This design was run with a modified .lib file in place of the original IHP SG13G2 PDK's. Gate delays, capacitances and power were changed (see the excerpt below), so these are not the results of the original IHP SG13G2. The PDK's .lef, .gds and wire RC files are unchanged.

**config.mk**
```make
export PLATFORM = ihp-sg13g2
export DESIGN_NAME = data_mem_wbuf
export DESIGN_NICKNAME = d
export VERILOG_FILES = /design/src/rtl/data_mem_wbuf.sv
export SDC_FILE = /design/constraint.sdc
export NUM_CORES = 1
export LEC_CHECK = 0
export BUFFER_PORTS_ARGS = -buffer_cell sg13g2_buf_2
export CAP_MARGIN = 20
export CORE_AREA = 17 17 310 313
export CTS_CLUSTER_DIAMETER = 30
export CTS_CLUSTER_SIZE = 7
export DETAILED_ROUTE_END_ITERATION = 16
export DIE_AREA = 0 0 327 330
export LIB_FILES = /design/modified/sg13g2_stdcell_typ_1p20V_25C.lib
export PLACE_DENSITY = 0.7
export SETUP_SLACK_MARGIN = 0.1
export SYNTH_ARGS = -nofsm -noshare
export SYNTH_HDL_FRONTEND = slang
export SYNTH_SLANG_ARGS = --single-unit
```
**constraint.sdc**
```tcl
create_clock -name clk -period 5.33 [get_ports clk]
set_input_delay 0.2665 -clock clk [delete_from_list [all_inputs] [get_ports clk]]
set_output_delay 0.2665 -clock clk [all_outputs]
set_load 0.05 [all_outputs]
```
**src/rtl/data_mem_wbuf.sv**
```systemverilog
// data_mem_wbuf: data-memory front end for the MIPS datapath.
// Stores are posted into a DEPTH-entry FIFO write buffer and drained to a
// slow backing memory. Loads are served from the buffer or from memory.
// Optional feature macro: WBUF_FWD_EN (store-to-load forwarding). When it is
// not defined, a load that matches a buffered store waits for the buffer to
// drain and then reads memory, so memory order is preserved.
//
// Handshake (backing memory): mem_req rises with mem_we/mem_adr/mem_wdata and
// all four stay stable until the single-cycle mem_ack. The request completes
// at the clock edge that samples mem_ack=1. For a read, mem_rdata is valid in
// the same cycle as mem_ack. Only one request is outstanding, and the next one
// can start no earlier than the cycle after the ack.
module data_mem_wbuf #(
  parameter int DEPTH = 4,
  parameter int PTR_W = 2
) (
  input  logic             clk,
  input  logic             rst,
  input  logic             MemWrite,
  input  logic             MemRead,
  input  logic [31:0]      adrDataMem,
  input  logic [31:0]      WriteDataMem,
  output logic [31:0]      DataMemOut,
  output logic             stall,
  output logic             mem_req,
  output logic             mem_we,
  output logic [29:0]      mem_adr,
  output logic [31:0]      mem_wdata,
  input  logic             mem_ack,
  input  logic [31:0]      mem_rdata,
  output logic [1:0]       o_dbg_state,
  output logic [PTR_W:0]   o_dbg_count
);

  localparam logic [PTR_W:0]   C_DEPTH   = (PTR_W+1)'(DEPTH);
  localparam logic [PTR_W:0]   C_ONE_CNT = (PTR_W+1)'(1);
  localparam logic [PTR_W-1:0] C_ONE_PTR = PTR_W'(1);

  typedef enum logic [1:0] {
    ST_IDLE  = 2'd0,
    ST_READ  = 2'd1,
    ST_WRITE = 2'd2
  } state_t;

  state_t           r_state;
  logic [29:0]      r_adr [DEPTH];
  logic [31:0]      r_dat [DEPTH];
  logic [PTR_W-1:0] r_rd_ptr;
  logic [PTR_W-1:0] r_wr_ptr;
  logic [PTR_W:0]   r_count;

  logic [29:0]      w_word_adr;
  logic             w_full;
  logic             w_match;
  logic             w_load_hit;
  logic             w_rd_issue;
  logic             w_rd_ack;
  logic             w_enq;
  logic             w_deq;
  logic             w_unused;
`ifdef WBUF_FWD_EN
  logic [31:0]      w_fwd_data;
`endif

  // Word accesses only: the byte offset is intentionally dropped.
  assign w_word_adr = adrDataMem[31:2];
  assign w_unused   = ^adrDataMem[1:0];

  // Full is taken from the registered count, so a dequeue in the same cycle
  // does not let a store in; the store lands the following cycle.
  assign w_full = (r_count == C_DEPTH);

  // Scan valid entries oldest to youngest; the last hit is the youngest.
  always_comb begin
    w_match = 1'b0;
`ifdef WBUF_FWD_EN
    w_fwd_data = '0;
`endif
    for (int i = 0; i < DEPTH; i++) begin
      if (((PTR_W+1)'(i) < r_count) &&
          (r_adr[r_rd_ptr + PTR_W'(i)] == w_word_adr)) begin
        w_match = 1'b1;
`ifdef WBUF_FWD_EN
        w_fwd_data = r_dat[r_rd_ptr + PTR_W'(i)];
`endif
      end
    end
  end

`ifdef WBUF_FWD_EN
  assign w_load_hit = MemRead && w_match;
`else
  assign w_load_hit = 1'b0;
`endif

  // A load needs memory when no buffered store covers its word. With no
  // forwarding, a covered load waits here until the drain clears the match.
  assign w_rd_issue = MemRead && !w_match;
  assign w_rd_ack   = (r_state == ST_READ) && mem_ack;
  assign w_enq      = MemWrite && !w_full;
  assign w_deq      = (r_state == ST_WRITE) && mem_ack;

  assign stall = (MemWrite && w_full) ||
                 (MemRead && !w_load_hit && !w_rd_ack);

  // Load data: forwarded entry, else read data passed straight through on ack.
  always_comb begin
    DataMemOut = '0;
`ifdef WBUF_FWD_EN
    if (w_load_hit) begin
      DataMemOut = w_fwd_data;
    end else
`endif
    if (MemRead && w_rd_ack) begin
      DataMemOut = mem_rdata;
    end
  end

  // Buffer storage: contents need no reset, validity comes from the count.
  always_ff @(posedge clk) begin
    if (w_enq) begin
      r_adr[r_wr_ptr] <= w_word_adr;
      r_dat[r_wr_ptr] <= WriteDataMem;
    end
  end

  // Buffer pointers and occupancy; simultaneous enq and deq leave count alone.
  always_ff @(posedge clk) begin
    if (rst) begin
      r_rd_ptr <= '0;
      r_wr_ptr <= '0;
      r_count  <= '0;
    end else begin
      if (w_enq) begin
        r_wr_ptr <= r_wr_ptr + C_ONE_PTR;
      end
      if (w_deq) begin
        r_rd_ptr <= r_rd_ptr + C_ONE_PTR;
      end
      case ({w_enq, w_deq})
        2'b10:   r_count <= r_count + C_ONE_CNT;
        2'b01:   r_count <= r_count - C_ONE_CNT;
        default: r_count <= r_count;
      endcase
    end
  end

  // Memory port FSM: reads beat drains, one request in flight at a time.
  always_ff @(posedge clk) begin
    if (rst) begin
      r_state   <= ST_IDLE;
      mem_req   <= 1'b0;
      mem_we    <= 1'b0;
      mem_adr   <= '0;
      mem_wdata <= '0;
    end else begin
      case (r_state)
        ST_IDLE: begin
          if (w_rd_issue) begin
            r_state <= ST_READ;
            mem_req <= 1'b1;
            mem_we  <= 1'b0;
            mem_adr <= w_word_adr;
          end else if (r_count != '0) begin
            r_state   <= ST_WRITE;
            mem_req   <= 1'b1;
            mem_we    <= 1'b1;
            mem_adr   <= r_adr[r_rd_ptr];
            mem_wdata <= r_dat[r_rd_ptr];
          end
        end
        ST_READ, ST_WRITE: begin
          if (mem_ack) begin
            r_state <= ST_IDLE;
            mem_req <= 1'b0;
            mem_we  <= 1'b0;
          end
        end
        default: begin
          r_state <= ST_IDLE;
          mem_req <= 1'b0;
          mem_we  <= 1'b0;
        end
      endcase
    end
  end

  assign o_dbg_state = r_state;
  assign o_dbg_count = r_count;

endmodule

```
**ihp-sg13g2_excerpts/config.mk**
```make
# From ihp-sg13g2/config.mk (excerpt)
# A value set with ?= is a default, which the design's own settings replace.
export DONT_USE_CELLS += \
sg13g2_lgcp_1 \
sg13g2_sighold \
sg13g2_slgcp_1 \
sg13g2_dfrbp_2
export IO_PLACER_V ?= Metal2
export IO_PLACER_H ?= Metal3
export CORE_MARGIN ?= 17.5
export PLACE_DENSITY ?= 0.65
export MIN_ROUTING_LAYER    ?= Metal2
export MAX_ROUTING_LAYER    ?= Metal5
```
**ihp-sg13g2_excerpts/tech.lef**
```lef
# From ihp-sg13g2/lef/sg13g2_tech.lef (excerpt)
LAYER Metal2
  TYPE ROUTING ;
  DIRECTION VERTICAL ;
  PITCH 0.48 ;
  WIDTH 0.20 ;
END Metal2
LAYER Metal3
  TYPE ROUTING ;
  DIRECTION HORIZONTAL ;
  PITCH 0.42 ;
  WIDTH 0.20 ;
END Metal3
LAYER Metal4
  TYPE ROUTING ;
  DIRECTION VERTICAL ;
  PITCH 0.48 ;
  WIDTH 0.20 ;
END Metal4
LAYER Metal5
  TYPE ROUTING ;
  DIRECTION HORIZONTAL ;
  PITCH 0.42 ;
  WIDTH 0.20 ;
END Metal5
# From ihp-sg13g2/lef/sg13g2_stdcell.lef (excerpt)
SITE CoreSite
  CLASS CORE ;
  SIZE 0.48 BY 3.78 ;
END CoreSite
```
**ihp-sg13g2_excerpts/setRC.tcl**
```tcl
# From ihp-sg13g2/setRC.tcl (excerpt)
# Resistance in kohm and capacitance in pF, per um of wire. Final timing uses extracted values instead.
set_layer_rc -layer Metal2 -resistance 2.53519E-03 -capacitance 1.69121E-04
set_layer_rc -layer Metal3 -resistance 1.54329E-03 -capacitance 1.82832E-04
set_layer_rc -layer Metal4 -resistance 6.31424E-04 -capacitance 1.66454E-04
set_layer_rc -layer Metal5 -resistance 6.84051E-04 -capacitance 8.57431E-05
set_wire_rc -signal -resistance 2.07259E-03 -capacitance 1.73072E-04
set_wire_rc -clock -resistance 2.48603E-03 -capacitance 1.44812E-04
```
**ihp-sg13g2_excerpts/modified/cells.lib**
```liberty
/* modified .lib (not the original values) */
/* An excerpt, not the whole library; the values are the modified ones that the flow read. It holds,
   for a selection of cell families, the type with the most instances after synthesis of run 1. Some
   cells of the worst setup path after layout of run 1 are included. Delay tables are given for some
   arcs of that path, cut to the rows and columns near its slews and loads. Of an arc's conditions,
   only those that set its delay on the path are kept. The other tables are samples, cut to their
   first index points. Everything else is left out. */
/* /design/modified/sg13g2_stdcell_typ_1p20V_25C.lib (modified) */
library (sg13g2_stdcell_typ_1p20V_25C) {
  delay_model : table_lookup;
  capacitive_load_unit (1,pf);
  leakage_power_unit : "1pW";
  time_unit : "1ns";
  voltage_unit : "1V";
  input_threshold_pct_fall : 50;
  input_threshold_pct_rise : 50;
  nom_voltage : 1.2;
  output_threshold_pct_fall : 50;
  output_threshold_pct_rise : 50;
  slew_lower_threshold_pct_fall : 20;
  slew_lower_threshold_pct_rise : 20;
  slew_upper_threshold_pct_fall : 80;
  slew_upper_threshold_pct_rise : 80;
  power_lut_template (POWER_7x7ds1) {
    variable_1 : input_transition_time;
    variable_2 : total_output_net_capacitance;
  }
  lu_table_template (TIMING_DELAY_7x7ds1) {
    variable_1 : input_net_transition;
    variable_2 : total_output_net_capacitance;
  }
  power_lut_template (passive_POWER_7x1ds1) {
    variable_1 : input_transition_time;
  }
  cell (sg13g2_a21oi_1) {
    area : 9.072;
    cell_leakage_power : 52.6594;
    pin (Y) {
      direction : "output";
      function : "!((A1*A2)+B1)";
      timing () {
        related_pin : "A2";
        timing_sense : negative_unate;
        timing_type : combinational;
        cell_fall (TIMING_DELAY_7x7ds1) {
          index_1 ("0.0186, 0.0966, 0.174");
          index_2 ("0.001, 0.0234");
          values ( \
            "0.0437264, 0.138243", \
            "0.0725252, 0.175583", \
            "0.0914559, 0.207923" \
          );
        }
      }
    }
    pin (A1) {
      direction : "input";
      capacitance : 0.00328517;
    }
    pin (A2) {
      direction : "input";
      capacitance : 0.00332394;
    }
    pin (B1) {
      direction : "input";
      capacitance : 0.00313734;
    }
  }
  cell (sg13g2_and2_1) {
    area : 9.072;
    cell_leakage_power : 99.0792;
    pin (X) {
      direction : "output";
      function : "(A*B)";
    }
    pin (A) {
      direction : "input";
      capacitance : 0.00203405;
    }
    pin (B) {
      direction : "input";
      capacitance : 0.0020289;
    }
  }
  cell (sg13g2_and4_1) {
    area : 14.5152;
    pin (X) {
      direction : "output";
      function : "(A*B*C*D)";
      timing () {
        related_pin : "C";
        timing_sense : positive_unate;
        timing_type : combinational;
        cell_fall (TIMING_DELAY_7x7ds1) {
          index_1 ("0.0186, 0.0966, 0.174");
          index_2 ("0.039, 0.0648");
          values ( \
            "0.165136, 0.222057", \
            "0.204373, 0.261388", \
            "0.232399, 0.28941" \
          );
        }
      }
    }
    pin (A) {
      direction : "input";
      capacitance : 0.00189582;
    }
    pin (B) {
      direction : "input";
      capacitance : 0.00199663;
    }
    pin (C) {
      direction : "input";
      capacitance : 0.00199295;
    }
    pin (D) {
      direction : "input";
      capacitance : 0.00199932;
    }
  }
  cell (sg13g2_buf_1) {
    area : 7.2576;
    cell_leakage_power : 45.23;
    pin (X) {
      direction : "output";
      function : "A";
      timing () {
        related_pin : "A";
        timing_sense : positive_unate;
        timing_type : combinational;
        cell_fall (TIMING_DELAY_7x7ds1) {
          index_1 ("0.0966, 0.174, 0.3294");
          index_2 ("0.0234, 0.039, 0.0648");
          values ( \
            "0.214625, 0.267398, 0.354133", \
            "0.246831, 0.299768, 0.386734", \
            "0.293829, 0.346624, 0.433686" \
          );
        }
      }
    }
    pin (A) {
      direction : "input";
      capacitance : 0.00210495;
    }
  }
  cell (sg13g2_dfrbpq_1) {
    area : 48.9888;
    cell_leakage_power : 357.361;
    pin (Q) {
      direction : "output";
      function : "IQ";
      timing () {
        related_pin : "CLK";
        timing_sense : non_unate;
        timing_type : rising_edge;
        cell_rise (TIMING_DELAY_7x7ds1) {
          index_1 ("0.0186, 0.0966, 0.174");
          index_2 ("0.039, 0.0648, 0.108");
          values ( \
            "0.336387, 0.427662, 0.579481", \
            "0.38498, 0.4758, 0.627719", \
            "0.417412, 0.508218, 0.66009" \
          );
        }
      }
    }
    pin (CLK) {
      direction : "input";
      capacitance : 0.00254811;
      internal_power () {
        rise_power (passive_POWER_7x1ds1) {
          index_1 ("0.0186, 0.0966");
          values ( \
            "0.00762229, 0.00735574" \
          );
        }
      }
    }
    pin (D) {
      direction : "input";
      capacitance : 0.00130605;
    }
    pin (RESET_B) {
      direction : "input";
      capacitance : 0.00467973;
    }
    ff (IQ,IQN) {
      clear : "RESET_B'";
      clocked_on : "CLK";
      next_state : "D";
    }
  }
  cell (sg13g2_inv_1) {
    area : 5.4432;
    cell_leakage_power : 56.0728;
    pin (Y) {
      direction : "output";
      function : "!(A)";
      timing () {
        related_pin : "A";
        timing_sense : negative_unate;
        timing_type : combinational;
        cell_rise (TIMING_DELAY_7x7ds1) {
          index_1 ("0.0186, 0.0966");
          index_2 ("0.001, 0.0234, 0.039");
          values ( \
            "0.0259115, 0.10697, 0.161453", \
            "0.0501901, 0.160498, 0.217151" \
          );
        }
      }
    }
    pin (A) {
      direction : "input";
      capacitance : 0.0029248;
    }
  }
  cell (sg13g2_mux2_1) {
    area : 18.144;
    cell_leakage_power : 120.706;
    pin (X) {
      direction : "output";
      function : "(!S*A0)+(S*A1)";
      internal_power () {
        related_pin : "S";
        rise_power (POWER_7x7ds1) {
          index_1 ("0.0186, 0.0966");
          index_2 ("0.001, 0.0234, 0.039");
          values ( \
            "0.00744295, 0.00775504, 0.00777759", \
            "0.00736805, 0.00766432, 0.00771221" \
          );
        }
      }
    }
    pin (A0) {
      direction : "input";
      capacitance : 0.00266933;
    }
    pin (A1) {
      direction : "input";
      capacitance : 0.00276923;
    }
    pin (S) {
      direction : "input";
      capacitance : 0.0048483;
    }
  }
  cell (sg13g2_mux4_1) {
    area : 38.1024;
    pin (X) {
      direction : "output";
      function : "(A0*(!S0*!S1))+(A1*(S0*!S1))+(A2*(!S0*S1))+(A3*(S0*S1))";
      timing () {
        related_pin : "S1";
        timing_sense : negative_unate;
        timing_type : combinational;
        when : "(A0 * !A2 * !S0)";
        cell_fall (TIMING_DELAY_7x7ds1) {
          index_1 ("0.3294, 0.6408, 1.263");
          index_2 ("0.001, 0.0234");
          values ( \
            "0.205103, 0.288027", \
            "0.250223, 0.332981", \
            "0.310442, 0.39418" \
          );
        }
      }
    }
    pin (A0) {
      direction : "input";
      capacitance : 0.0026711;
    }
    pin (A1) {
      direction : "input";
      capacitance : 0.00264935;
    }
    pin (A2) {
      direction : "input";
      capacitance : 0.00266981;
    }
    pin (A3) {
      direction : "input";
      capacitance : 0.0027291;
    }
    pin (S0) {
      direction : "input";
      capacitance : 0.00791883;
    }
    pin (S1) {
      direction : "input";
      capacitance : 0.00481733;
    }
  }
  cell (sg13g2_nand2_1) {
    area : 7.2576;
    cell_leakage_power : 56.8719;
    pin (Y) {
      direction : "output";
      function : "!(A*B)";
    }
    pin (A) {
      direction : "input";
      capacitance : 0.0023376;
    }
    pin (B) {
      direction : "input";
      capacitance : 0.00241228;
    }
  }
  cell (sg13g2_nand4_1) {
    area : 10.8864;
    pin (Y) {
      direction : "output";
      function : "!(A*B*C*D)";
      timing () {
        related_pin : "B";
        timing_sense : negative_unate;
        timing_type : combinational;
        cell_fall (TIMING_DELAY_7x7ds1) {
          index_1 ("0.174, 0.3294");
          index_2 ("0.001, 0.0234");
          values ( \
            "0.0982056, 0.264856", \
            "0.120843, 0.311804" \
          );
        }
      }
    }
    pin (A) {
      direction : "input";
      capacitance : 0.00232553;
    }
    pin (B) {
      direction : "input";
      capacitance : 0.00243838;
    }
    pin (C) {
      direction : "input";
      capacitance : 0.00245355;
    }
    pin (D) {
      direction : "input";
      capacitance : 0.00242947;
    }
  }
  cell (sg13g2_nor2_1) {
    area : 7.2576;
    cell_leakage_power : 62.1926;
    pin (Y) {
      direction : "output";
      function : "!(A+B)";
    }
    pin (A) {
      direction : "input";
      capacitance : 0.00301027;
    }
    pin (B) {
      direction : "input";
      capacitance : 0.00288987;
    }
  }
  cell (sg13g2_nor4_2) {
    area : 21.7728;
    pin (Y) {
      direction : "output";
      function : "!(A+B+C+D)";
      timing () {
        related_pin : "A";
        timing_sense : negative_unate;
        timing_type : combinational;
        cell_rise (TIMING_DELAY_7x7ds1) {
          index_1 ("0.0966, 0.174, 0.3294");
          index_2 ("0.001, 0.0468, 0.078");
          values ( \
            "0.194057, 0.58521, 0.84797", \
            "0.217706, 0.612949, 0.876007", \
            "0.249831, 0.661683, 0.925601" \
          );
        }
      }
    }
    pin (A) {
      direction : "input";
      capacitance : 0.00570129;
    }
    pin (B) {
      direction : "input";
      capacitance : 0.00565999;
    }
    pin (C) {
      direction : "input";
      capacitance : 0.00561534;
    }
    pin (D) {
      direction : "input";
      capacitance : 0.00547863;
    }
  }
  cell (sg13g2_o21ai_1) {
    area : 9.072;
    cell_leakage_power : 81.0496;
    pin (Y) {
      direction : "output";
      function : "!((A1+A2)*B1)";
      timing () {
        related_pin : "A1";
        timing_sense : negative_unate;
        timing_type : combinational;
        cell_rise (TIMING_DELAY_7x7ds1) {
          index_1 ("0.174, 0.3294");
          index_2 ("0.001, 0.0234");
          values ( \
            "0.092246, 0.22985", \
            "0.113546, 0.270962" \
          );
        }
      }
    }
    pin (A1) {
      direction : "input";
      capacitance : 0.00340527;
    }
    pin (A2) {
      direction : "input";
      capacitance : 0.00337401;
    }
    pin (B1) {
      direction : "input";
      capacitance : 0.00324173;
    }
  }
  cell (sg13g2_or2_1) {
    area : 9.072;
    cell_leakage_power : 50.5538;
    pin (X) {
      direction : "output";
      function : "(A+B)";
      timing () {
        related_pin : "A";
        timing_sense : positive_unate;
        timing_type : combinational;
        cell_rise (TIMING_DELAY_7x7ds1) {
          index_1 ("0.0186, 0.0966, 0.174");
          index_2 ("0.001, 0.0234, 0.039");
          values ( \
            "0.0450934, 0.0978728, 0.132619", \
            "0.0748243, 0.128022, 0.162811", \
            "0.0939976, 0.147891, 0.182647" \
          );
        }
      }
    }
    pin (A) {
      direction : "input";
      capacitance : 0.00192563;
    }
    pin (B) {
      direction : "input";
      capacitance : 0.00179175;
    }
  }
  cell (sg13g2_tiehi) {
    area : 7.2576;
    cell_leakage_power : 45.2916;
    pin (L_HI) {
      direction : "output";
      function : "1";
    }
  }
  cell (sg13g2_xnor2_1) {
    area : 14.5152;
    cell_leakage_power : 114.913;
    pin (Y) {
      direction : "output";
      function : "!(A^B)";
      timing () {
        related_pin : "B";
        timing_sense : positive_unate;
        timing_type : combinational;
        when : "A";
        cell_fall (TIMING_DELAY_7x7ds1) {
          index_1 ("0.0186, 0.0966");
          index_2 ("0.001, 0.0234");
          values ( \
            "0.0597101, 0.135448", \
            "0.0862851, 0.164025" \
          );
        }
      }
      internal_power () {
        related_pin : "B";
        rise_power (POWER_7x7ds1) {
          index_1 ("0.0186, 0.0966");
          index_2 ("0.001, 0.0234");
          values ( \
            "0.00803421, 0.00800082", \
            "0.00769364, 0.00785287" \
          );
        }
      }
    }
    pin (A) {
      direction : "input";
      capacitance : 0.0053407;
    }
    pin (B) {
      direction : "input";
      capacitance : 0.00483389;
    }
  }
}
```
Results with the modified .lib:
# Yosys cells after proc, flatten, opt, wreduce, memory -nomap -nowiden
# Memories as Yosys holds them, arrays and structs flattened. A register that Yosys moved wholly into a read port is not among the register bits.
# Cells that the tools add are included.
word_totals:
  regBits: 41
  latchBits: 0
  ramBits: 248
  mem_bits_ro: 0
  in_bits: 101
  out_inout_bits: 102
  elab_cells: 76
  memories: 2
op_classes:
  n_addsub: 6
  mul: 0
  n_div: 0
  n_lt_le_gt_ge: 4
  n_eq_ne: 11
  shifts: 0
  mux: 22
  bitwise: 1
  n_reduce_logical: 23
mem_list:
  columns: ["memory", "depth", "word_bits", "rd", "rd_ports_with_merged_regs", "write_ports", "line", "text"]
  rows:
  - ["r_dat", 4, 32, 1, 1, 1, "47", "logic [31:0] r_dat [DEPTH];"]
  - ["r_adr", 4, 30, 4, 1, 1, "46", "logic [29:0] r_adr [DEPTH];"]
op_table:
  columns: ["cell", "count"]
  rows:
  - ["$eq A30 B30 Y1", 4]
  - ["$mux W30", 2]
  - ["$mux W32", 1]
  - ["$logic_and A1 B1 Y1", 11]
  - ["$mux W1", 10]
  - ["$mux W2", 5]
  - ["$lt A1 B3 Y1 const A", 2]
  - ["$lt A2 B3 Y1 const A", 2]
  - ["$pmux W3 S2", 1]
  - ["$add A2 B1 Y2 const B", 2]
  - ["$add A2 B2 Y2 const B", 2]
  - ["$eq A2 B1 Y1 const B", 2]
  - ["$eq A2 B2 Y1 const B", 2]
  - ["$pmux W1 S2", 2]
  - ["$pmux W2 S2", 1]
  - ["$reduce_and A2 Y1", 2]
  - ["$reduce_bool A2 Y1", 2]
  - ["$add A3 B1 Y3 const B", 1]
  - ["$eq A3 B3 Y1 const B", 1]
  - ["$logic_not A1 Y1", 3]
  - ["$ne A3 B3 Y1 const B", 1]
  - ["$reduce_and A3 Y1", 1]
  - ["$reduce_bool A3 Y1", 1]
  - ["$sub A3 B1 Y3 const B", 1]
  - ["other kinds (5)", 5]

# Depth between registers and ports, before layout
# Gate-level depths: netlist of run 1.
# An unclocked memory read counts as a cell.
logic_depth:
  ltp_word: 11
  mapped_depth: 16
  depth_no_buf: 9

# Least setup slack after synthesis of run 1
# Ideal clock, no wire load.
synth_timing:
  kind: "reg2reg"
  start: "reg r_rd_ptr[0]"
  end: "reg mem_adr[18]"
  setup_ps: 179
  arrival_time_ps: 2191
  required_time_ps: 5151
  path_slack_ps: 2960
  path_stages_with_launch: 15
  path_buffers: 5
  synth_period_minus_slack_ps: 2370
  path_cell_list: "dfrbpq_1 > buf_8 > buf_16 > buf_16 > mux4_1 > xnor2_1 > nor4_2 > nand4_1 > nor4_2 > nor2_2 > nand4_1 > buf_8 > buf_4 > mux2_1 > a221oi_1"
synth_between:
  elab_chain_cells: 11
  word_cells_on_any_way: 18
  cone_classes: "add/sub: 3; eq/ne: 3; mux: 4; reduce/logical: 7; memory: 1"
synth_rtl:
  columns: ["item", "line", "text"]
  rows:
  - ["from (decl)", "48", "logic [PTR_W-1:0] r_rd_ptr;"]
  - ["from (signal assigned)", "138", "r_rd_ptr <= r_rd_ptr + C_ONE_PTR;"]
  - ["$add A2 B1 Y2", "81", "(r_adr[r_rd_ptr + PTR_W'(i)] == w_word_adr)) begin"]
  - ["$mem_v2 Z4 W30 (*)", null, null]
  - ["$eq A30 B30 Y1", "81", null]
  - ["$logic_and A1 B1 Y1", "80", "if (((PTR_W+1)'(i) < r_count) &&"]
  - ["$mux W1 (2 in series)", "80", null]
  - ["$mux W1 (*)", "80", null]
  - ["$logic_not A1 Y1 (*)", "98", "assign w_rd_issue = MemRead && !w_match;"]
  - ["$logic_and A1 B1 Y1 (*)", "98", null]
  - ["$reduce_bool A2 Y1 (no source line)", null, null]
  - ["$reduce_and A2 Y1 (no source line)", null, null]
  - ["to (signal assigned)", "163", "mem_adr <= w_word_adr;"]
  - ["to (signal assigned)", "168", "mem_adr <= r_adr[r_rd_ptr];"]
  - ["to (decl)", "27", "output logic [29:0] mem_adr,"]
# Every way passes the cells marked *; elsewhere a longest branch is shown, timed or not.
# A chain may end at the register's enable or synchronous reset.

# Worst setup path after layout of run 1
layout_timing:
  start: "reg r_rd_ptr[1]"
  end: "reg mem_wdata[17], read port of r_dat"
layout_between:
  elab_chain_cells: 11
  word_cells_on_any_way: 17
  cone_classes: "add/sub: 3; eq/ne: 3; mux: 3; bitwise: 1; reduce/logical: 6; memory: 1"
layout_rtl:
  columns: ["item", "line", "text"]
  rows:
  - ["$add A2 B1 Y2", "81", null]
  - ["$mem_v2 Z4 W30", null, null]
  - ["$eq A30 B30 Y1", "81", null]
  - ["$logic_and A1 B1 Y1", "80", null]
  - ["$mux W1 (3 in series)", "80", null]
  - ["$logic_not A1 Y1", "98", null]
  - ["$logic_and A1 B1 Y1", "98", null]
  - ["$not A1 Y1 (no source line)", null, null]
  - ["$reduce_and A3 Y1 (no source line)", null, null]
  - ["to (decl)", "28", "output logic [31:0] mem_wdata,"]
# Several ways; a longest one is shown, not always the timed one.

# The excerpt's cells in the synthesized netlist of run 1
synth_cells_by_type:
  columns: ["cell_type", "count", "area_um2"]
  rows:
  - ["dfrbpq_1", 322, 15774.4]
  - ["mux2_1", 240, 4354.6]
  - ["buf_1", 162, 1175.7]
  - ["o21ai_1", 134, 1215.6]
  - ["mux4_1", 119, 4534.2]
  - ["nand2_1", 119, 863.7]
  - ["xnor2_1", 101, 1466.0]
  - ["inv_1", 69, 375.6]
  - ["a21oi_1", 61, 553.4]
  - ["nor2_1", 58, 420.9]
  - ["and2_1", 47, 426.4]
  - ["nand4_1", 17, 185.1]
  - ["nor4_2", 8, 174.2]
  - ["or2_1", 5, 45.4]
  - ["and4_1", 3, 43.5]
  - ["tiehi", 1, 7.3]
  - ["other types (21)", 236, 3154.9]
  - ["total", 1702, 34770.8]

# Worst setup path after layout of run 1, arc by arc
# Extracted parasitics: loads include the wires, and delays are computed at the effective capacitance, not at the whole load.
layout_path_start:
  kind: "reg2reg"
  launch_clk_at_ns: 0.5170
layout_arcs:
  columns: ["cell_type", "pins", "edges", "wire_delay_in_ns", "input_slew_ns", "output_load_pF", "cell_delay_ns", "t_out_ns"]
  rows:
  - ["dfrbpq_1", "CLK to Q", "rise to rise", 0.0000, 0.0309, 0.0429, 0.3568, 0.8739]
  - ["buf_2", "A to X", "rise to rise", 0.0008, 0.2269, 0.0380, 0.2860, 1.1606]
  - ["buf_1", "A to X", "rise to rise", 0.0007, 0.1361, 0.0443, 0.3296, 1.4908]
  - ["buf_1", "A to X", "rise to rise", 0.0008, 0.2801, 0.0530, 0.4146, 1.9063]
  - ["mux4_1", "S1 to X", "rise to fall", 0.0004, 0.3337, 0.0064, 0.2258, 2.1324]
  - ["xnor2_1", "B to Y", "fall to fall", 0.0000, 0.0572, 0.0177, 0.1298, 2.2623]
  - ["nor4_2", "D to Y", "fall to rise", 0.0005, 0.1167, 0.0096, 0.2040, 2.4668]
  - ["nand4_1", "B to Y", "rise to fall", 0.0001, 0.2079, 0.0170, 0.2261, 2.6930]
  - ["nor4_2", "A to Y", "fall to rise", 0.0004, 0.1947, 0.0084, 0.2860, 2.9794]
  - ["nor2_2", "B to Y", "rise to fall", 0.0001, 0.2039, 0.0071, 0.0990, 3.0785]
  - ["and4_1", "C to X", "fall to fall", 0.0001, 0.0690, 0.0431, 0.1984, 3.2769]
  - ["buf_1", "A to X", "fall to fall", 0.0021, 0.1391, 0.0433, 0.2988, 3.5778]
  - ["buf_1", "A to X", "fall to fall", 0.0012, 0.2102, 0.0361, 0.3001, 3.8792]
  - ["buf_1", "A to X", "fall to fall", 0.0012, 0.1788, 0.0241, 0.2504, 4.1308]
  - ["buf_1", "A to X", "fall to fall", 0.0004, 0.1242, 0.0356, 0.2670, 4.3982]
  - ["o21ai_1", "A1 to Y", "fall to rise", 0.0008, 0.1754, 0.0054, 0.1192, 4.5182]
  - ["a21oi_1", "A2 to Y", "rise to fall", 0.0000, 0.0888, 0.0060, 0.0927, 4.6109]
layout_path_end:
  arrival_time_ns: 4.6110
  required_time_ns: 5.6730
  path_slack_ns: 1.0619

Results with the modified .lib:
==> results of run 1 <==
-- worst reg2reg max path: stages (launching register included) --
cell and delay, ns:
dfrbpq_1 0.36, buf_2 0.29, buf_1 0.33, buf_1 0.42
mux4_1 0.23, xnor2_1 0.13, nor4_2 0.20, nand4_1 0.23
nor4_2 0.29, nor2_2 0.10, and4_1 0.20, buf_1 0.30
buf_1 0.30, buf_1 0.25, buf_1 0.27, o21ai_1 0.12
a21oi_1 0.09
-- synth_stat cells, types with 11 or more instances --
cell type / instances / area share, %
a221oi_1: 38 / 1.6
nor4_1: 11 / 0.34
buf_8: 21 / 1.4
nand2b_1: 12 / 0.31
mux2_1: 240 / 13
and2_1: 47 / 1.2
a21oi_1: 61 / 1.6
xnor2_1: 101 / 4.2
nor3_1: 11 / 0.29
nand2_1: 119 / 2.5
o21ai_1: 134 / 3.5
dfrbpq_1: 322 / 45
nand3_1: 51 / 1.3
nand4_1: 17 / 0.53
inv_1: 69 / 1.1
nor2_1: 58 / 1.2
buf_2: 45 / 1.2
buf_1: 162 / 3.4
mux4_1: 119 / 13
-- registers in the layout, summed over array words and instances, names as in the netlist, named ones only --
signal       count
mem_adr         30
mem_req          1
mem_wdata       32
mem_we           1
o_dbg_count      3
o_dbg_state      1
r_adr          120
r_dat          128
r_rd_ptr         2
r_wr_ptr         2
-- layout by cell type (no fill, tap or decap), types with 51 or more instances in the layout --
master	count
dfrbpq_1	322
tiehi	322
mux2_1	240
buf_2	212
buf_1	166
o21ai_1	134
nand2_1	119
mux4_1	119
buf_16	113
xnor2_1	101
inv_1	86
a21oi_1	61
nor2_1	58
nand3_1	51
-- final cells by class --
| class | count | area, um^2 | area share, % |
|---|---|---|---|
| inverter | 70 | 386 | 0.876 |
| clock inverter | 49 | 347 | 0.785 |
| tie | 322 | 2340 | 5.30 |
| multi-input combinational | 1064 | 16000 | 36.3 |
| clock buffer | 129 | 5500 | 12.5 |
| timing repair buffer | 418 | 3780 | 8.57 |
| sequential | 322 | 15800 | 35.7 |
-- kinds of logic after synthesis --
family / Yosys count
multiplexers: 363
AND/OR/NAND/NOR: 353
flip-flops: 322
buffers and inverters: 315
AO/OA/AOI/OAI: 246
XOR/XNOR: 102
other: 1
-- routing by layer --
layer / wire (um) / part of all wire (%)
Metal5: 63 / 0.082
Metal4: 1770 / 2.3
Metal3: 33100 / 43
Metal2: 41800 / 54
-- worst paths after layout --
| kind | endpoint | slack (ns) | depth (start not counted) |
|---|---|---|---|
| max | mem_wdata[17] | 1.06 | 16 |
| min | r_adr[0][21] | 0.07 | 2 |
| max reg2reg | mem_wdata[17] | 1.06 | 16 |
| min reg2reg | mem_wdata[29] | 0.36 | 2 |
-- through the flow --
step           hold WS [ns]  util, %  worst slack (ns)
2_1_floorplan         0.322        -              2.96
5_1_grt             0.00309     51.9             0.786
3_3_place_gp          0.336     44.2              1.25
6_report             0.0656     51.9              1.06
3_5_place_dp          0.348     44.2              1.21
4_1_cts             0.00460     51.9              1.14
-- power groups by stage --
stage          Sequential (W)  Combinational [W]  Clock [W]
6_report              0.00323            0.00153    0.00407
3_3_place_gp          0.00320            0.00146          0
4_1_cts               0.00322            0.00152    0.00409
2_1_floorplan         0.00313            0.00118          0
3_5_place_dp          0.00324            0.00148          0
5_1_grt               0.00329            0.00166    0.00421
==> impl_metrics.ini, run 1 <==
[status]
status = finished with violations
violations = max-fanout violations

[sta]
slew_headroom_pct = 50.2
hold_violations = 0
skew_ns = 0.0176
rsz0062_at_grt = no
drv_slew = 0
setup_tns_ns = 0
drv_fanout = 1
fmax_mhz = 234
setup_viol = 0
post-route-period-util_pct = 80.1
period_needed_ns = 4.27
worstMarginPinSlew_ns = 1.25

[setup_path]
r2r-start = r_rd_ptr[1]
critPathTopFamily = buffers and inverters
startpoint_type = flop
critPathRequiredTime_ns = 5.67
arrival_ns = 4.61
critPathLaunch = r_rd_ptr[1]
criticalPathCategory = reg -> reg
cp_max_fo = 8
end_kind = flop
worst-path-buf-inv = 7
max_stage_delay_ns = 0.41
critPathSlowestCell = buf_1
crit_path_frequent_cell = buf_1
path_cells = buf_2 > buf_1 > buf_1 > mux4_1 > xnor2_1 > nor4_2 > nand4_1 > nor4_2 > nor2_2 > and4_1 > buf_1 > buf_1 > buf_1 > buf_1 > o21ai_1 > a21oi_1

[final_layout]
layout-drive-gt1-share_pct = 16.3
nFillCells = 4490
fin_cells = 2374
diodes = 0
final_nets = 2409
syn_to_final_growth_pct = 26.9
stdcell_area_um2 = 44100

[logic_synthesis]
ys_seq_elements = 322
seq_area_frac_synth_pct = 45.4
synth-simple-area-share_pct = 8.86
netlist_area_um2 = 34800
synth-xor-area-share_pct = 4.26
yosysUniqueCellTypes = 37
syn_area_per_cell_um2 = 20.4
yosysWarningCount = 1
synth-compound-area-share_pct = 7.10
ys.flop_type = dfrbpq_1
syn_inst = 1702
synth_comb_area_leader = multiplexers
synthMuxAreaShare_pct = 25.8

[floorplanning]
die_x_um = 327
ios = 203
taps = 0
placementRows = 77
core_um2 = 85100
dieArea_um2 = 108000
die_height_um = 330
initial_core_util_pct = 40.9

[clocking]
cts_buffers = 110
root_buffer = buf_16
cts_resized = 0
cts.sinks = 322
cts_setup_buffers = 0
h-tree-depth = 4
cts_buffer_depth = 3
cts_hold_buf = 40
tritoncts = built
clk_pin_slew_ns = 0.03
clk_latency_ns = 0.53

[grt]
grt_pass1_vias = 15000
busiest_layer = Metal2
grt_start_max_net_pins = 17
antenna_found_initial = 0
grtUsagemetal4_pct = 0
grt_usage_pct = 9.12
use_metal2_pct = 22.9
globalRoutemetal3Util_pct = 14.5
grt_overflow = 0
grt_pass1_wl_um = 113000

[drt]
route.detailed.drc = 0
via_per_inst = 6.05
dr.pass1.iters = 5
ant_nets = 0
dr_total_vias = 14400
wl_per_cell_um = 32.3
drt-total-wl_um = 76700
drt_iter0_drc = 804

[pwr]
power_density_nw_per_um2 = 200
netSwitchingPower_w = 0.00226
p_seq_share_pct = 36.5
power_w = 0.00883
p_comb_share_pct = 17.3
pwr-share-clk_pct = 46.1
p_leak_nw = 2140
cell_internal_pwr_w = 0.00657
p_sw_share_pct = 25.6
vdd_drop_max_v = 0.00443

[placement]
place_area_um2 = 37600
io_buffers = 200
gp_congestion = 0.537
dp_hpwl_um = 59500
numPlacedInstances = 2156

[flow_run]
cap_violations = 0

[worst_hold_path]
min_path_type = in -> reg
min-delay-start = adrDataMem[23]
Power figures use the tool's default switching activity.
==> run 2, diff against run 1 <==
Settings changed: ABC_AREA set to 1, CORE_AREA 17 17 310 313 to 17 17 324 327, DIE_AREA 0 0 327 330 to 0 0 341 344.
Clock period 5.33 ns to 4.4 ns, I/O delays scaled along.
Results with the modified .lib:
==> impl_metrics.ini, run 2 <==
[status]
status = finished with violations
violations = max-fanout violations

[final_layout]
largest_reg_flops = 128
fin_cells = 3769
diodes = 0
final_common_cell = nand2_1
largest_register = r_dat
stdcell_area_um2 = 48500
nFillCells = 5518
layout-drive-gt1-share_pct = 13.8
layout_common_cells = nand2_1, o21ai_1, dfrbpq_1, tiehi, nand3_1
finish.utilization_pct = 51.6
top_regs = r_dat x128, r_adr x120, mem_wdata x32
syn_to_final_growth_pct = 26.5
final_nets = 3788

[drt]
route.detailed.drc = 0
dr.pass1.iters = 5
drt-total-wl_um = 85300
via_per_inst = 5.35
dr_total_vias = 20200
drt_iter0_drc = 1102
ant_nets = 0
wl_per_cell_um = 22.6

[grt]
grt_usage_pct = 9.32
grt_start_max_net_pins = 17
grt_pass1_vias = 19700
grt_pass1_wl_um = 130000
grt_overflow = 0
antenna_found_initial = 0

[clocking]
cts.sinks = 322
cts_buffers = 117
root_buffer = buf_16
cts_buffer_depth = 3
cts_setup_buffers = 0
cts_resized = 0
tritoncts = built
h-tree-depth = 4
clk_pin_slew_ns = 0.03
clk_latency_ns = 0.54

[logic_synthesis]
ys.flop_type = dfrbpq_1
netlist_area_um2 = 38300
syn_inst = 2969
synth_area_leaders = dfrbpq_1, nand2_1, o21ai_1
syn_area_per_cell_um2 = 12.9
synth_top_area_share_pct = 41.2
yosysUniqueCellTypes = 26
yosys.area.top_type = dfrbpq_1
seq_area_frac_synth_pct = 41.2
ys_seq_elements = 322
synthTopCellsByCount = nand2_1, o21ai_1, dfrbpq_1
yosysMostFrequentCell = nand2_1
yosysWarningCount = 1

[setup_path]
startpoint_type = flop
critPathRequiredTime_ns = 4.76
criticalPathCategory = reg -> reg
arrival_ns = 4.07
cp_max_fo = 8
critPathLaunch = r_rd_ptr[0]
end_kind = flop
r2r-start = r_rd_ptr[0]

[flow_run]
cap_violations = 0

[floorplanning]
die_x_um = 341
placementRows = 81
die_height_um = 344
ios = 203
initial_core_util_pct = 40.8
taps = 0
dieArea_um2 = 117000
core_um2 = 93900

[worst_hold_path]
min_path_type = in -> reg
min-delay-start = adrDataMem[18]

[placement]
numPlacedInstances = 3532
dp_hpwl_um = 66000
io_buffers = 200
place_area_um2 = 41300
gp_congestion = 0.493

[sta]
setup_viol = 0
setup_tns_ns = 0
slew_headroom_pct = 81.7
hold_violations = 0
period_needed_ns = 3.70
rsz0062_at_grt = no
drv_fanout = 1
post-route-period-util_pct = 84.2
drv_slew = 0
skew_ns = 0.0128
worstMarginPinSlew_ns = 0.458
fmax_mhz = 270

[pwr]
p_leak_nw = 2320
power_density_nw_per_um2 = 229
vdd_drop_max_v = 0.0165
==> run 2: cell type report <==
type	count	area, um^2	area share, %
clock inverter	60	399	0.824
timing repair buffer	492	4350	8.98
tie	322	2340	4.82
inverter	186	1100	2.28
clock buffer	141	6130	12.7
multi-input combinational	2246	18400	37.9
sequential	322	15800	32.5
==> run 2: power breakdown <==
| group | internal [W] | switching (W) |
|---|---|---|
| registers | 0.00337 | 0.000303 |
| logic | 0.000797 | 0.00118 |
| clock network | 0.00401 | 0.00142 |
==> run 2: per-layer routing <==
| metal | up-vias | track usage, % | routed length, um |
|---|---|---|---|
| Metal1 | 10800 | - | - |
| Metal2 | 8890 | 22.7 | 44000 |
| Metal3 | 512 | 15.2 | 37500 |
| Metal4 | 0 | 0.167 | 3730 |
| Metal5 | - | 0 | 0 |
==> run 2: kinds of logic (layout without fill, tap and decap cells) <==
| group | after synthesis | count (layout) | share of synthesized area (%) |
|---|---|---|---|
| compound gates | 346 | 346 | 8.23 |
| xor+xnor | 41 | 41 | 1.55 |
| buf+inv | 400 | 879 | 10.9 |
| flops | 322 | 322 | 41.2 |
| other cells | 1 | 322 | 0.0189 |
| simple gates | 1859 | 1859 | 38.2 |
==> run 2: metrics by stage <==
stage	hold slack (ns)	total power (W)	worst slack, ns
after detailed placement	0.316	0.00562	0.673
after global routing	0.0295	0.0116	0.275
after floorplan	0.303	0.00514	2.14
final	0.0915	0.0111	0.695
after global placement	0.313	0.00557	0.718
after CTS	0.00589	0.0111	0.671
==> run 2: final timing paths <==
kind / end / slack [ns] / cells after the start
max reg2reg: mem_adr[13] / 0.70 / 22
min: mem_adr[16] / 0.09 / 5
min reg2reg: r_dat[2][8] / 0.33 / 2
max: mem_adr[13] / 0.70 / 22
==> run 2: timing repair <==
item                                    4_1_cts  5_1_grt
endpoints found under the hold margin       131        0
endpoints found under the setup margin        0        0
hold buffers                                 36        0
==> run 2: worst max-delay path: stages, from the launching register on <==
cell      delay [ns]
dfrbpq_1        0.50
buf_2           0.36
buf_2           0.24
buf_1           0.25
buf_1           0.29
nand2b_1        0.08
nand3_1         0.05
nand3_1         0.08
nand2_1         0.04
nand2_1         0.05
nor2_1          0.10
nand2_1         0.06
nor2_1          0.12
nand3_1         0.10
nand2_2         0.05
inv_2           0.03
nand2_2         0.06
nand2_1         0.05
nand2_1         0.18
buf_1           0.31
buf_1           0.30
nor2_1          0.13
nor2_1          0.10
==> run 3, diff against run 2 <==
Settings changed: ABC_AREA 1 to 0, CORE_AREA 17 17 324 327 to 17 17 310 313, DIE_AREA 0 0 341 344 to 0 0 327 330.
Clock period 4.4 ns to 3.75 ns, I/O delays scaled along.
Results with the modified .lib:
==> impl_metrics.ini, run 3 (synthesis gave the netlist of run 1 again) <==
[placement]
io_buffers = 200
numPlacedInstances = 2177
place_ws_ns = 0.310
gp_congestion = 0.533
dp_hpwl_um = 61100

[floorplanning]
dieArea_um2 = 108000
ios = 203
placementRows = 77
core_um2 = 85100
initial_core_util_pct = 40.9
die_x_um = 327
taps = 0
die_height_um = 330

[sta]
drv_fanout = 1
setup_viol = 0
worstMarginPinSlew_ns = 0.914
period_needed_ns = 3.41
rsz0062_at_grt = no
drv_slew = 0
fmax_mhz = 293
fin_ws_ns = 0.338
skew_ns = 0.0330
setup_tns_ns = 0
hold_violations = 0
slew_headroom_pct = 63.6
post-route-period-util_pct = 91.0

[status]
violations = max-fanout violations
status = finished with violations

[pwr]
p_comb_share_pct = 17.6
p_seq_share_pct = 36.5
vdd_drop_max_v = 0.00599
p_leak_nw = 2100
p_sw_share_pct = 25.9
pwr-share-clk_pct = 45.9
power_density_nw_per_um2 = 280
netSwitchingPower_w = 0.00325
cell_internal_pwr_w = 0.00932

[final_layout]
finish.utilization_pct = 52.8
layout_common_cells = tiehi, dfrbpq_1, mux2_1
syn_to_final_growth_pct = 29.2
largest_reg_flops = 128
top_regs = r_dat x128, r_adr x120, mem_wdata x32
layout-drive-gt1-share_pct = 17.0
fin_cells = 2426
diodes = 0
final_common_cell = tiehi
largest_register = r_dat
final_nets = 2456

[clocking]
clk_latency_ns = 0.54
cts.sinks = 322
cts_buffer_depth = 3
root_buffer = buf_16
tritoncts = built
cts_buffers = 113
clk_pin_slew_ns = 0.03
h-tree-depth = 4
cts_setup_buffers = 0

[worst_hold_path]
min_path_type = in -> reg

[setup_path]
critPathSlowestCell = dfrbpq_1
arrival_ns = 3.74
criticalPathCategory = reg -> reg
startpoint_type = flop
path_cells = buf_8 > buf_2 > mux4_1 > xnor2_1 > nor4_1 > nand4_1 > nor4_2 > nor2_2 > nand4_1 > buf_2 > buf_8 > buf_1 > nand3_1 > a21oi_1
critPathRequiredTime_ns = 4.08
cp_max_fo = 8
end_kind = flop
max_stage_delay_ns = 0.43

[drt]
dr.pass1.iters = 5
dr_total_vias = 14700
ant_nets = 0
route.detailed.drc = 0
via_per_inst = 6.05
drt_iter0_drc = 789
drt-total-wl_um = 78100
wl_per_cell_um = 32.2

[flow_run]
cap_violations = 0

[grt]
antenna_found_initial = 0
grt_pass1_wl_um = 117000
grt_usage_pct = 9.39
grt_pass1_vias = 15500
grt_start_max_net_pins = 17
grt_overflow = 0
==> run 3: critical path, delay by kind of cell, from the launching register on <==
kind	cells	cell delay [ns]
mux	1	0.20
compound gates	1	0.10
xor+xnor	1	0.13
buf+inv	5	1.23
flops	1	0.43
simple gates	6	1.10
==> run 3: final timing paths <==
check | slack [ns] | depth (start not counted) | startpoint | end
setup / recovery | 0.34 | 14 | r_rd_ptr[1] | mem_wdata[0]
hold / removal | 0.05 | 2 | rst | mem_adr[28]
setup reg to reg | 0.34 | 14 | r_rd_ptr[1] | mem_wdata[0]
hold reg to reg | 0.36 | 2 | r_adr[3][18] | r_adr[3][18]
==> run 3: through the flow <==
stage | hold WS (ns) | instance area, um^2 | total power [W]
floorplan | 0.322 | 37100 | 0.00612
global placement | 0.337 | 38000 | 0.00665
detailed placement | 0.345 | 38000 | 0.00675
CTS | 0.0134 | 44900 | 0.0126
global route | 0.0138 | 44900 | 0.0131
finish | 0.0489 | 44900 | 0.0126
==> run 3: final cells by class <==
cell class / count / area [um^2]
flip-flops and latches: 322 / 15800
clock inverters: 60 / 443
inverters: 70 / 386
repair buffers: 462 / 4530
clock buffers: 126 / 5430
fillers: 4485 / 40200
multi-input cells: 1064 / 16000
tie cells: 322 / 2340
==> run 3: per-layer routing <==
layer	share of wire, %	routed length (um)	up-vias	track usage, %
Metal1	-	-	7445	-
Metal2	54	42300	6911	23.7
Metal3	43	33600	308	14.8
Metal4	2.8	2180	3	0.0674
Metal5	0.020	16	-	0
==> run 3: timing repair <==
action                                 CTS  global route
gates resized for setup                  0             4
setup endpoints to repair                0            13
hold buffers                            63             0
endpoints found under the hold margin  161             0
==> run 3: power by group through the flow <==
| stage | combinational [W] | clock, W | sequential (W) |
|---|---|---|---|
| floorplan | 0.00168 | 0 | 0.00445 |
| global placement | 0.00209 | 0 | 0.00456 |
| detailed placement | 0.00213 | 0 | 0.00462 |
| CTS | 0.00220 | 0.00580 | 0.00459 |
| global route | 0.00240 | 0.00598 | 0.00469 |
| finish | 0.00221 | 0.00577 | 0.00460 |
